===== src/rtl/decoder_pkg.sv =====
// Shared types for the decoder pipeline: decode-mode and buffer-occupancy enums.
package decoder_pkg;

  typedef enum logic [1:0] {
    MODE_ONEHOT = 2'b00,
    MODE_THERM  = 2'b01,
    MODE_INV    = 2'b10,
    MODE_RSVD   = 2'b11
  } mode_e;

  typedef enum logic [1:0] {
    ST_EMPTY = 2'b00,
    ST_ONE   = 2'b01,
    ST_TWO   = 2'b10
  } state_e;

endpackage


===== src/rtl/decoder_comb.sv =====
// Combinational code-to-word decoder (one-hot / thermometer / inverted one-hot).
// The err_o port and its logic exist only when DECODER_RANGE_CHK_EN is defined.
module decoder_comb
  import decoder_pkg::*;
#(
  parameter int IN_W  = 4,
  parameter int OUT_W = 16
) (
  input  logic [IN_W-1:0]  code_i,
  input  logic [1:0]       mode_i,
  output logic [OUT_W-1:0] data_o
`ifdef DECODER_RANGE_CHK_EN
  ,
  output logic             err_o
`endif
);

  mode_e       w_mode;
  logic [31:0] w_code;
  logic        w_in_range;

  assign w_mode     = mode_e'(mode_i);
  assign w_code     = 32'(code_i);
  assign w_in_range = (w_code < 32'(OUT_W));

  always_comb begin
    data_o = '0;
    for (int b = 0; b < OUT_W; b++) begin
      case (w_mode)
        MODE_ONEHOT: data_o[b] = (w_code == 32'(b));
        MODE_THERM:  data_o[b] = (w_code >= 32'(b));
        MODE_INV:    data_o[b] = (w_code != 32'(b));
        default:     data_o[b] = 1'b0;
      endcase
    end
    // Codes that name a bit beyond the output word decode to nothing.
    if (!w_in_range) data_o = '0;
  end

`ifdef DECODER_RANGE_CHK_EN
  assign err_o = (w_mode == MODE_RSVD) || !w_in_range;
`endif

endmodule


===== src/rtl/decoder_pipe.sv =====
// Decoder with a two-entry (output + skid) valid/ready buffer and an accept counter.
// Define DECODER_RANGE_CHK_EN to flag reserved modes and out-of-range codes on err_o.
module decoder_pipe
  import decoder_pkg::*;
#(
  parameter int IN_W  = 4,
  parameter int OUT_W = 16,
  parameter int CNT_W = 16
) (
  input  logic             clk,
  input  logic             rst_n,
  input  logic             in_valid_i,
  output logic             in_ready_o,
  input  logic [IN_W-1:0]  decoder_i,
  input  logic [1:0]       mode_i,
  output logic             out_valid_o,
  input  logic             out_ready_i,
  output logic [OUT_W-1:0] decoder_o,
  output logic             err_o,
  output logic [CNT_W-1:0] count_o
);

  state_e           r_state, w_state_next;
  logic             r_in_ready;
  logic [OUT_W-1:0] r_out_data, r_skid_data, w_dec_data;
  logic [CNT_W-1:0] r_count;
  logic             w_accept, w_drain;
  logic             w_load_out, w_load_skid, w_out_from_skid;

`ifdef DECODER_RANGE_CHK_EN
  logic w_dec_err, r_out_err, r_skid_err;
`endif

  decoder_comb #(
    .IN_W  (IN_W),
    .OUT_W (OUT_W)
  ) u_decoder_comb (
    .code_i (decoder_i),
    .mode_i (mode_i),
    .data_o (w_dec_data)
`ifdef DECODER_RANGE_CHK_EN
    ,
    .err_o  (w_dec_err)
`endif
  );

  assign w_accept = in_valid_i && r_in_ready;
  assign w_drain  = out_valid_o && out_ready_i;

  // in_ready is registered from the next state, so out_ready_i never reaches it combinationally.
  always_ff @(posedge clk or negedge rst_n) begin
    if (!rst_n) begin
      r_state    <= ST_EMPTY;
      r_in_ready <= 1'b1;
    end else begin
      r_state    <= w_state_next;
      r_in_ready <= (w_state_next != ST_TWO);
    end
  end

  always_comb begin
    w_state_next = r_state;
    case (r_state)
      ST_EMPTY: if (w_accept) w_state_next = ST_ONE;
      ST_ONE: begin
        if (w_accept && !w_drain)      w_state_next = ST_TWO;
        else if (!w_accept && w_drain) w_state_next = ST_EMPTY;
      end
      ST_TWO:   if (w_drain) w_state_next = ST_ONE;
      default:  w_state_next = ST_EMPTY;
    endcase
  end

  always_comb begin
    out_valid_o     = (r_state != ST_EMPTY);
    in_ready_o      = r_in_ready;
    w_load_out      = 1'b0;
    w_load_skid     = 1'b0;
    w_out_from_skid = 1'b0;
    case (r_state)
      ST_EMPTY: w_load_out = w_accept;
      ST_ONE: begin
        w_load_out  = w_accept && w_drain;
        w_load_skid = w_accept && !w_drain;
      end
      ST_TWO: begin
        w_load_out      = w_drain;
        w_out_from_skid = 1'b1;
      end
      default: ;
    endcase
  end

  always_ff @(posedge clk or negedge rst_n) begin
    if (!rst_n) begin
      r_out_data  <= '0;
      r_skid_data <= '0;
`ifdef DECODER_RANGE_CHK_EN
      r_out_err   <= 1'b0;
      r_skid_err  <= 1'b0;
`endif
    end else begin
      if (w_load_out) begin
        r_out_data <= w_out_from_skid ? r_skid_data : w_dec_data;
`ifdef DECODER_RANGE_CHK_EN
        r_out_err  <= w_out_from_skid ? r_skid_err : w_dec_err;
`endif
      end
      if (w_load_skid) begin
        r_skid_data <= w_dec_data;
`ifdef DECODER_RANGE_CHK_EN
        r_skid_err  <= w_dec_err;
`endif
      end
    end
  end

  always_ff @(posedge clk or negedge rst_n) begin
    if (!rst_n)        r_count <= '0;
    else if (w_accept) r_count <= r_count + CNT_W'(1);
  end

  assign decoder_o = r_out_data;
  assign count_o   = r_count;
`ifdef DECODER_RANGE_CHK_EN
  assign err_o = r_out_err;
`else
  assign err_o = 1'b0;
`endif

endmodule


===== config.mk =====
export PLATFORM = ihp-sg13g2
export DESIGN_NAME = decoder_pipe
export DESIGN_NICKNAME = d
export VERILOG_FILES = /design/src/rtl/decoder_pkg.sv /design/src/rtl/decoder_comb.sv /design/src/rtl/decoder_pipe.sv
export SDC_FILE = /design/constraint.sdc
export NUM_CORES = 1
export LEC_CHECK = 0
export BUFFER_PORTS_ARGS = -buffer_cell sg13g2_buf_2
export CORE_ASPECT_RATIO = 1.25
export CORE_MARGIN = 20
export CORE_UTILIZATION = 39
export DETAILED_ROUTE_END_ITERATION = 8
export PLACE_DENSITY = 0.64
export SETUP_SLACK_MARGIN = 0.15
export SYNTH_ARGS = -nofsm -noshare
export SYNTH_HDL_FRONTEND = slang
export SYNTH_SLANG_ARGS = --single-unit

===== constraint.sdc =====
create_clock -name clk -period 1.2 [get_ports clk]
set_input_delay 0.24 -clock clk [delete_from_list [all_inputs] [get_ports clk]]
set_output_delay 0.24 -clock clk [all_outputs]
set_load 0.005 [all_outputs]

==> summary.md, run 1 <==
| Metric | Value |
|---|---|
| Number of cells after detailed placement | 376 |
| Rows | 32 |
| Final layout net count | 410 |
| Number of CTS-inserted buffers | 9 |
| Setup crit end kind | flip-flop |
| DRT iter0 DRCs | 124 |
| GRT Overall Usage | 5.71% |
| Max Cap Viol | 0 |
| Critical path class | flip-flop to flip-flop |
| Largest net degree at the start of global routing | 9 |
| Hold path startpoint | out_ready_i |
| DP Area | 0.00561 mm^2 |
| Die X | 139 um |
| DRC viols | 0 |
| Sequential area share after synthesis | 51.9% |
| Hold endpoint | in_ready_o$_DFF_PN1_ |
| Top-count cell post-synth | dfrbpq_1 |
| Area of the die | 0.0229 mm^2 |
| Hold Fails Final Rpt | 0 |
| HP Class | primary input to flip-flop |
| CTS tree | done |
| Syn Area/Cell | 16.4 um^2 |
| I/O pins | 45 |
| Hold_buf cts | 0 |
| RSZ-0062 raised after global routing | true |
| Crit start category | flip-flop |
| Post-synth top area share | 51.9% |
| WL Metal4 | 349 um |
| Worst Reg-to-Reg Cells | 6 |
| Post-Syn Nets | 303 |
| Hpwl dp | 7310 um |
| Fmax | 0.915 GHz |
| CP startpoint | in_ready_o$_DFF_PN1_ |
| Diodes inserted | 0 |
| Xor-xnor portion of the synthesized cell area | 5.13% |
| Slew headroom | 91.8% |
| Via/cell ratio | 5.83 |
| Wl on Metal2 | 5150 um |
| Ys flop type | dfrbpq_1 |
| Syn-to-layout area delta | 24.3% |
| Max Slew Vio Count | 0 |
| Die height | 164 um |
| I/O Buffers | 43 |
| Worst clock skew | 0.00694 ns |
| Top cells by count, synth | dfrbpq_1, nor2_1, o21ai_1 |
| First-pass GRT wire length | 14,900 um |
| Fin crit share | 91.1% |
| Finished Layout Cells | 405 |
| # Taps | 0 |
| Tmin final | 1.09 ns |
| WL/cell | 23.4 um |
| RD Place Congestion | 0.491 |
| Synth warn | 1 |
| Yosys top cell by area | dfrbpq_1 |
| Setup violators final | 0 |
| Max-fanout violation count | 0 |
| Initial Utilization | 40.2% |
| Worst vdd ir | 4.49 mV |
| CTS H-tree lvls | 3 |
| R2R Path End | count_o[12]$_DFFE_PN0P_ |
| Worst reg2reg setup slack | 0.11 ns |
| Clk pin slew, worst setup/hold paths | 0.05 ns |
| Main combinational cell family by area after synthesis | simple AND/OR/NAND/NOR gates |
| Post-route ant nets | 0 |
| Mux cell area share after synthesis | 4.15% |
| Initial antenna violation count | 0 |
| Overflow after GRT | 0 |
| Yosys cell types | 26 |
| Root buffer cell | buf_4 |
| Status | complete, no violations |
| Worst Hold Depth | 2 |
| Detail Route Metal3 WL | 3970 um |
| Slew @ Worst Pin | 0.206 ns |
| Num Clock Sinks | 51 |
| Compound-Gate Fraction of Synth Area | 13.9% |
| Core area | 0.0120 mm^2 |
| Arr. time, crit path | 1.20 ns |
| Synth top area cells | dfrbpq_1, nor2_1, o21ai_1 |
| Hold slack | 0.153 ns |
| DRT Pass-1 Iters | 4 |
| Routed wire length | 9470 um |
| Fin area | 0.00598 mm^2 |
| Area share of and/or/nand/nor cells after synthesis | 21.0% |
| Total power | 5.56 mW |
| Share of layout cells above drive strength 1 | 23.5% |
| Clock Path Buffers | 2 |
| Mapped cell area | 0.00481 mm^2 |
| Leak | 404 nW |
| Setup tns final | 0 ns |
| Critical Path RT | 1.31 ns |
| Critical path peak fanout | 4 |
| Clk Latency, worst-skew pair | 0.23 ns |
| Cells after Synth | 293 |
| R2R Path Start | in_ready_o$_DFF_PN1_ |
| Cell area power density | 930 mW/mm^2 |
| Vias in the first global route | 2,349 |
| Vias | 2,362 |
| Yosys reg bits | 51 |
worst max-delay path, cell delays in order (launching register included):
cell	delay, ns
dfrbpq_2	0.19
nand2b_2	0.11
nor4_2	0.18
nand4_1	0.15
buf_2	0.13
nor3_2	0.08
xor2_1	0.11
power by group:
group          internal [mW]  total (mW)  switching, mW
logic                  0.750        1.39          0.637
clock network          0.308       0.674          0.366
registers               3.22        3.49          0.274
total                   4.28        5.56           1.28
stage by stage:
stage               setup WS [ns]  util (%)
floorplan                   0.108         -
global placement           0.0396      46.9
detailed placement         0.0288      46.9
CTS                         0.102      49.2
global route               0.0548      50.0
finish                      0.107      50.0
routing by layer:
layer,part of all wire [%],track usage (%)
Metal2,54,15.4
Metal3,42,8.39
Metal4,3.7,0
Metal5,0,0
cells in the final DEF, fill, tap and decap left out:
master,synthesis,layout
a22oi_1,8,8
o21ai_1,27,27
dfrbpq_2,0,6
nor3_2,1,3
buf_4,0,10
nand3_1,14,14
nor2_1,37,35
a21oi_1,23,22
nand2_1,26,22
nand2_2,0,4
and2_1,3,3
a21oi_2,0,1
nor2b_2,0,2
nand2b_1,8,8
xor2_1,6,6
nand3b_1,3,3
nor2_2,0,2
dfrbpq_1,51,45
mux2_1,11,11
nand2b_2,1,1
buf_8,0,8
xnor2_1,11,11
nor2b_1,8,6
buf_1,14,48
nor3_1,6,4
nor4_2,1,1
or2_1,7,7
tielo,1,1
a221oi_1,8,8
a21o_1,1,1
buf_2,2,57
nand4_1,4,4
inv_1,11,16
worst max path at each step:
stage | end | slack (ns) | depth (start not counted)
6_report | count_o[12]$_DFFE_PN0P_ | 0.11 | 6
5_1_grt | decoder_o[11]$_DFFE_PN0P_ | 0.05 | 7
4_1_cts | count_o[12]$_DFFE_PN0P_ | 0.10 | 6
3_5_place_dp | decoder_o[11]$_DFFE_PN0P_ | 0.03 | 6
3_3_place_gp | r_skid_data[9]$_DFFE_PN0P_ | 0.04 | 8
2_1_floorplan | count_o[12]$_DFFE_PN0P_ | 0.11 | 5
state kept, by name (all words and copies together), names as in the netlist:
signal and flops:
count_o 16, decoder_o 16, in_ready_o 1, r_state 2, r_skid_data 16
area by class of cell:
cell class                      count  area (um^2)
Sequential cell                    51         2510
Clock buffer                       11          145
Clock inverter                      5         27.2
Inverter                           11         59.9
Multi-Input combinational cell    214         2170
Tie cell                            1         7.26
Timing Repair Buffer              112         1050
Fill cell                         704         5980
cells by family after synthesis:
family,Yosys count
other,1
buffers and inverters,27
multiplexers,11
AO/OA/AOI/OAI,67
flip-flops,51
XOR/XNOR,17
AND/OR/NAND/NOR,119
repair_timing:
action,CTS,global route
setup buffers,7,6
pin swaps,6,9
gates resized for setup,12,12
setup endpoints to repair,23,39
Note: power is estimated with default switching activity, not from simulation.
==> inputs of run 2 (changes only) <==
--- a/config.mk
+++ b/config.mk
@@ -10,8 +10,9 @@
 export CORE_MARGIN = 20
 export CORE_UTILIZATION = 39
 export DETAILED_ROUTE_END_ITERATION = 8
-export PLACE_DENSITY = 0.64
+export PLACE_DENSITY = 0.63
 export SETUP_SLACK_MARGIN = 0.15
 export SYNTH_ARGS = -nofsm -noshare
 export SYNTH_HDL_FRONTEND = slang
+export SYNTH_HIERARCHICAL = 1
 export SYNTH_SLANG_ARGS = --single-unit
==> run 2 against run 1 <==
Sequential share of layout area is 1.9 points higher. Highest routed layer unchanged. First-iteration DRC count is 3.2% higher. Clock-buffer cell count is 2 lower. Largest power group unchanged.
==> summary.md, run 2 <==
| Metric | Value |
|---|---|
| Vias | 1,998 (-15%) |
| Detail Route Metal3 WL | 3840 um (-3.2%) |
| Setup violators final | 0 (unchanged) |
| Fin area | 0.00571 mm^2 (-4.5%) |
| Worst clock skew | 0.00307 ns (-0.00387 ns) |
| Syn Area/Cell | 19.7 um^2 (+20%) |
| Leak | 437 nW (+8.2%) |
| Num Clock Sinks | 51 (unchanged) |
| Clk pin slew, worst setup/hold paths | 0.05 ns (about the same) |
| CTS H-tree lvls | 3 (unchanged) |
| Critical Path RT | 1.32 ns (about the same) |
| Largest net degree at the start of global routing | 9 (unchanged) |
| Yosys cell types | 31 (+19%) |
| Top cells by count, synth | dfrbpq_1, mux2_1, nand2_1 |
| I/O pins | 45 (unchanged) |
| Cell area power density | 953 mW/mm^2 (+2.5%) |
| Initial Utilization | 41.0% (+0.78 points) |
| Worst vdd ir | 4.62 mV (+3.0%) |
| DRT Pass-1 Iters | 4 (unchanged) |
| Post-route ant nets | 0 (unchanged) |
| Post-synth top area share | 50.0% (-2.0 points) |
| Final layout net count | 343 (-16%) |
| DP Area | 0.00545 mm^2 (-2.8%) |
| Arr. time, crit path | 1.18 ns (-0.02 ns) |
| Initial antenna violation count | 0 (unchanged) |
| Root buffer cell | buf_4 |
| First-pass GRT wire length | 13,700 um (-7.7%) |
| Routed wire length | 8690 um (-8.2%) |
| Internal power | 4.31 mW (+0.72%) |
| Die X | 141 um (+1.4%) |
| CTS tree | done |
| Clk pwr share | 12.1% (about the same) |
| Slew @ Worst Pin | 0.260 ns (+0.0540 ns) |
| Max Slew Vio Count | 0 (unchanged) |
| Cells after Synth | 254 (-13%) |
| Clock Path Buffers | 2 (unchanged) |
| Core area | 0.0122 mm^2 (+1.9%) |
| Sequential area share after synthesis | 50.0% (-2.0 points) |
| Hold slack | 0.165 ns (+0.0121 ns) |
| Gate power share | 24.5% (-0.5 points) |
| Finished Layout Cells | 336 (-17%) |
| WL Metal4 | 58 um (-83%) |
| RSZ-0062 raised after global routing | true |
| Share of layout cells above drive strength 1 | 25.3% (+1.8 points) |
| DRC viols | 0 (unchanged) |
| Crit start category | flip-flop |
| HP Class | primary input to flip-flop |
| Slew headroom | 89.6% (-2.2 points) |
| Switching Power | 1.13 mW (-11%) |
| # Taps | 0 (unchanged) |
| Number of cells after detailed placement | 312 (-17%) |
| RD Place Congestion | 0.481 (-2.1%) |
| Area occupied by multi-input gates | 0.00221 mm^2 (+1.7%) |
| Tmin final | 1.06 ns (-0.0295 ns) |
| Switching share of total power | 20.8% (-2.2 points) |
| FF+latch area | 0.00251 mm^2 (about the same) |
| Overflow after GRT | 0 (unchanged) |
| Hpwl dp | 6530 um (-11%) |
| Critical path peak fanout | 7 (+3) |
| Clk Latency, worst-skew pair | 0.24 ns (about the same) |
| Syn-to-layout area delta | 14.2% |
| Fill cells | 716 (+1.7%) |
| Reg power frac | 63.5% (+0.6 points) |
| Wl on Metal2 | 4790 um (-7.0%) |
| Ys flop type | dfrbpq_1 |
| Top-count cell post-synth | dfrbpq_1 |
| Yosys top cell by area | dfrbpq_1 |
| Hold Fails Final Rpt | 0 (unchanged) |
| Fin crit share | 88.6% (-2.5 points) |
| Total power | 5.44 mW (-2.0%) |
| Mapped cell area | 0.00500 mm^2 (+3.9%) |
| Fmax | 0.940 GHz (+2.8%) |
| Synth top area cells | dfrbpq_1, mux2_1, xnor2_1 |
| Max Cap Viol | 0 (unchanged) |
| GRT Overall Usage | 5.13% (-0.58 points) |
| Commonest non-fill, non-tap cell in the layout | buf_2 |
| Status | complete, no violations |
| DRT iter0 DRCs | 128 (+3.2%) |
| Yosys reg bits | 51 (unchanged) |
| Die height | 167 um (+1.5%) |
| Synth warn | 4 (+3) |
| Critical path class | flip-flop to flip-flop |
| Setup crit end kind | flip-flop |
| Area of the die | 0.0235 mm^2 (+2.9%) |
| Vias in the first global route | 2,122 (-9.7%) |
| Rows | 32 (unchanged) |
| Worst reg2reg setup slack | 0.14 ns (+0.03 ns) |
| Diodes inserted | 0 (unchanged) |
| I/O Buffers | 43 (unchanged) |
| Via/cell ratio | 5.95 (+2.0%) |
| Number of CTS-inserted buffers | 9 (unchanged) |
| Setup tns final | 0 ns (unchanged) |
| WL/cell | 25.9 um (+11%) |
| Post-Syn Nets | 264 (-13%) |
| Max-fanout violation count | 0 (unchanged) |
| Most frequent cells in the layout | buf_2, mux2_1, dfrbpq_1, nand2_1, buf_1 |
-- run 2: area by class of cell --
cell class / count / area share, %
sequential: 51 / 43.9
multi-input combinational: 179 / 38.7
timing repair buffer: 83 / 13.7
clock buffer: 9 / 2.29
inverter: 8 / 0.763
clock inverter: 5 / 0.477
tie: 1 / 0.127
-- run 2: kinds of logic (layout without fill, tap and decap cells) --
kind of cell / Yosys count / after routing / synth area share, %
simple gates: 71 / 71 / 12.8
flops: 51 / 51 / 50.0
mux: 50 / 50 / 18.1
compound gates: 41 / 41 / 8.17
buf+inv: 23 / 105 / 5.81
xor+xnor: 17 / 17 / 4.94
other cells: 1 / 1 / 0.145
-- run 2: critical path, cell delays in order, from the launching register on --
cell and delay [ns]:
dfrbpq_2 0.19, nand2b_2 0.12, buf_2 0.10, nor4_2 0.13, buf_2 0.14, nand4_1 0.14
xnor2_1 0.13
-- run 2: final timing paths --
path | from | endpoint | cells after the start
worst min-delay path | out_ready_i | r_state[1]$_DFF_PN0_ | 2
min in group asynchronous | rst_n | decoder_o[8]$_DFFE_PN0P_ | 1
worst min register to register | count_o[15]$_DFFE_PN0P_ | count_o[15]$_DFFE_PN0P_ | 1
max in group asynchronous | rst_n | r_skid_data[0]$_DFFE_PN0P_ | 3
worst max-delay path | in_ready_o$_DFF_PN1_ | count_o[12]$_DFFE_PN0P_ | 6
worst max register to register | in_ready_o$_DFF_PN1_ | count_o[12]$_DFFE_PN0P_ | 6
-- run 2: power groups by stage --
stage	sequential [mW]	combinational, mW	clock [mW]
6_report	3.45	1.33	0.657
5_1_grt	3.51	1.46	0.730
4_1_cts	3.46	1.34	0.675
3_5_place_dp	3.49	1.28	0
3_3_place_gp	3.49	1.24	0
2_1_floorplan	3.44	0.802	0
-- run 2: layer usage --
| layer | share of wire (%) | track usage (%) |
|---|---|---|
| Metal3 | 44 | 7.98 |
| Metal2 | 55 | 13.1 |
| Metal5 | 0 | 0 |
| Metal4 | 0.67 | 0 |
-- run 2: what timing repair did --
action / 4_1_cts / 5_1_grt
setup buffers: 7 / 3
pin swaps: 3 / 7
endpoints found under the setup margin: 22 / 35
hold buffers: 0 / 0
resized for setup: 6 / 3
-- run 2: per-stage QoR --
| stage | setup slack, ns | utilization [%] |
|---|---|---|
| 3_3_place_gp | 0.0192 | 44.7 |
| 6_report | 0.137 | 46.8 |
| 3_5_place_dp | -0.00150 | 44.7 |
| 5_1_grt | 0.0901 | 46.8 |
| 2_1_floorplan | 0.129 | - |
| 4_1_cts | 0.145 | 46.5 |
==> inputs of run 3 (changes only) <==
--- a/config.mk
+++ b/config.mk
@@ -10,6 +10,7 @@
 export CORE_MARGIN = 20
 export CORE_UTILIZATION = 39
 export DETAILED_ROUTE_END_ITERATION = 8
+export MAX_ROUTING_LAYER = Metal4
 export PLACE_DENSITY = 0.63
 export SETUP_SLACK_MARGIN = 0.15
 export SYNTH_ARGS = -nofsm -noshare
==> run 3 against run 2 <==
Sequential share of layout area unchanged. Global-route usage up 2.0 points. Non-clock buffer count unchanged. Die area unchanged. Clock-buffer cell count unchanged. Routed wire length down 0.45%. Power down 0.14%. Via count up 0.50%. Clock skew about the same. Critical endpoint unchanged.
==> summary.md, run 3 (synthesized netlist as in run 2, its figures left out) <==
| Metric | Value |
|---|---|
| Status | complete, no violations |
| Routed wire length | 8650 um (-0.45%) |
| Fin area | 0.00571 mm^2 (unchanged) |
| Crit start category | flip-flop |
| Post-route ant nets | 0 (unchanged) |
| CTS H-tree lvls | 3 (unchanged) |
| Clk pin slew, worst setup/hold paths | 0.05 ns (about the same) |
| DRT iter0 DRCs | 113 (-12%) |
| Critical path peak fanout | 7 (unchanged) |
| Area occupied by multi-input gates | 0.00221 mm^2 (unchanged) |
| Syn-to-layout area delta | 14.2% (unchanged) |
| Num Clock Sinks | 51 (unchanged) |
| Arr. time, crit path | 1.17 ns (about the same) |
| Hold Fails Final Rpt | 0 (unchanged) |
| Number of cells after detailed placement | 312 (unchanged) |
| I/O Buffers | 43 (unchanged) |
| RD Place Congestion | 0.593 (+23%) |
| Critical Path Most Common Cell | buf_2 |
| Vias in the first global route | 2,143 (+0.99%) |
| Worst path slowest cell | dfrbpq_2 |
| Share of layout cells above drive strength 1 | 25.3% (unchanged) |
| Hold slack | 0.171 ns (+0.00578 ns) |
| Critical path's largest stage delay | 0.19 ns (about the same) |
| Area of the die | 0.0235 mm^2 (unchanged) |
| Leak | 437 nW (unchanged) |
| Core area | 0.0122 mm^2 (unchanged) |
| RSZ-0062 raised after global routing | true |
| Commonest non-fill, non-tap cell in the layout | buf_2 |
| Diodes inserted | 0 (unchanged) |
| Initial Utilization | 41.0% (unchanged) |
| Fmax | 0.945 GHz (+0.47%) |
| Critical Path RT | 1.31 ns (about the same) |
| Kind of cell adding the most delay to the critical path | simple AND/OR/NAND/NOR gates |
| Die X | 141 um (unchanged) |
| I/O pins | 45 (unchanged) |
| Root buffer cell | buf_4 |
| Final layout net count | 343 (unchanged) |
| DRT Pass-1 Iters | 4 (unchanged) |
| Total power | 5.43 mW (-0.14%) |
| Max-fanout violation count | 0 (unchanged) |
| HP Class | primary input to flip-flop |
| Number of CTS-inserted buffers | 9 (unchanged) |
| DP Area | 0.00545 mm^2 (unchanged) |
| Initial antenna violation count | 0 (unchanged) |
| Clock Path Buffers | 2 (unchanged) |
| Worst vdd ir | 4.67 mV (+0.96%) |
| Pre-CTS setup slack | -0.00150 ns (unchanged) |
| Worst Reg-to-Reg Cells | 6 (unchanged) |
| WL/cell | 25.8 um (-0.45%) |
| Most frequent cells in the layout | buf_2, mux2_1, dfrbpq_1, nand2_1, buf_1 |
| Setup violators final | 0 (unchanged) |
| Setup tns final | 0 ns (unchanged) |
| Critical-path cell list | nand2b_2 > buf_2 > nor4_2 > buf_2 > nand4_1 > xnor2_1 |
| Slew headroom | 89.6% (about the same) |
| Finished Layout Cells | 336 (unchanged) |
| Largest net degree at the start of global routing | 9 (unchanged) |
| Via/cell ratio | 5.98 (+0.50%) |
| Fin worst setup slack | 0.142 ns (+0.00499 ns) |
| First-pass GRT wire length | 13,700 um (unchanged) |
| Slew @ Worst Pin | 0.261 ns (+0.000639 ns) |
| Fill cells | 716 (unchanged) |
| DRC viols | 0 (unchanged) |
| GRT Overall Usage | 7.09% (+2.0 points) |
| Fin crit share | 88.2% (-0.42 points) |
| Cell area power density | 952 mW/mm^2 (-0.14%) |
| Max Cap Viol | 0 (unchanged) |
| Crit path depth | 6 (unchanged) |
| Max Slew Vio Count | 0 (unchanged) |
| Overflow after GRT | 0 (unchanged) |
| Die height | 167 um (unchanged) |
| Critical path class | flip-flop to flip-flop |
| Clk Latency, worst-skew pair | 0.23 ns (about the same) |
| # Taps | 0 (unchanged) |
| CTS tree | done |
| FF+latch area | 0.00251 mm^2 (unchanged) |
| Final core utilization | 46.8% (unchanged) |
| Worst clock skew | 0.00348 ns (+0.000411 ns) |
| Setup crit end kind | flip-flop |
| CP bufs+invs | 2 (unchanged) |
| Vias | 2,008 (+0.50%) |
| Tmin final | 1.06 ns (-0.00499 ns) |
| Rows | 32 (unchanged) |
| Worst Hold Depth | 2 (unchanged) |
| Hpwl dp | 6530 um (unchanged) |
[run 3: area by class of cell]
class	instances	share of cell area, %
clock buffer	9	2.29
clock inverter	5	0.477
inverter	8	0.763
multi-input combinational	179	38.7
sequential	51	43.9
tie	1	0.127
timing repair buffer	83	13.7
[run 3: path summary, 6_finish.rpt]
check / endpoint / startpoint / slack, ns
min reg2reg: count_o[15]$_DFFE_PN0P_ / count_o[15]$_DFFE_PN0P_ / 0.28
max reg2reg: count_o[12]$_DFFE_PN0P_ / in_ready_o$_DFF_PN1_ / 0.14
min: r_state[1]$_DFF_PN0_ / out_ready_i / 0.17
min in group asynchronous: decoder_o[8]$_DFFE_PN0P_ / rst_n / 0.25
max: count_o[12]$_DFFE_PN0P_ / in_ready_o$_DFF_PN1_ / 0.14
max in group asynchronous: r_skid_data[0]$_DFFE_PN0P_ / rst_n / 0.62
[run 3: worst reg2reg max path, stage by stage, from the launching register on]
cell and delay [ns]:
dfrbpq_2 0.19, nand2b_2 0.12, buf_2 0.10, nor4_2 0.13, buf_2 0.14, nand4_1 0.13
xnor2_1 0.13
[run 3: power breakdown]
group,switching [mW],internal [mW]
registers,0.247,3.21
clock network,0.359,0.289
logic,0.519,0.812
total,1.13,4.31
[run 3: routing by layer]
metal   track usage (%)  wire length [um]  vias up  share of wire [%]
Metal1                -                 -     1076                  -
Metal2             12.9              4690      919                 54
Metal3             8.06              3870       13                 45
Metal4                0                97        0                1.1
Metal5                -                 0        -                  0
[run 3: timing repair]
| action | 4_1_cts | 5_1_grt |
|---|---|---|
| setup buffers | 7 | 3 |
| pin swaps | 3 | 7 |
| endpoints found under the setup margin | 22 | 35 |
| hold buffers | 0 | 0 |
| gates resized for setup | 6 | 3 |
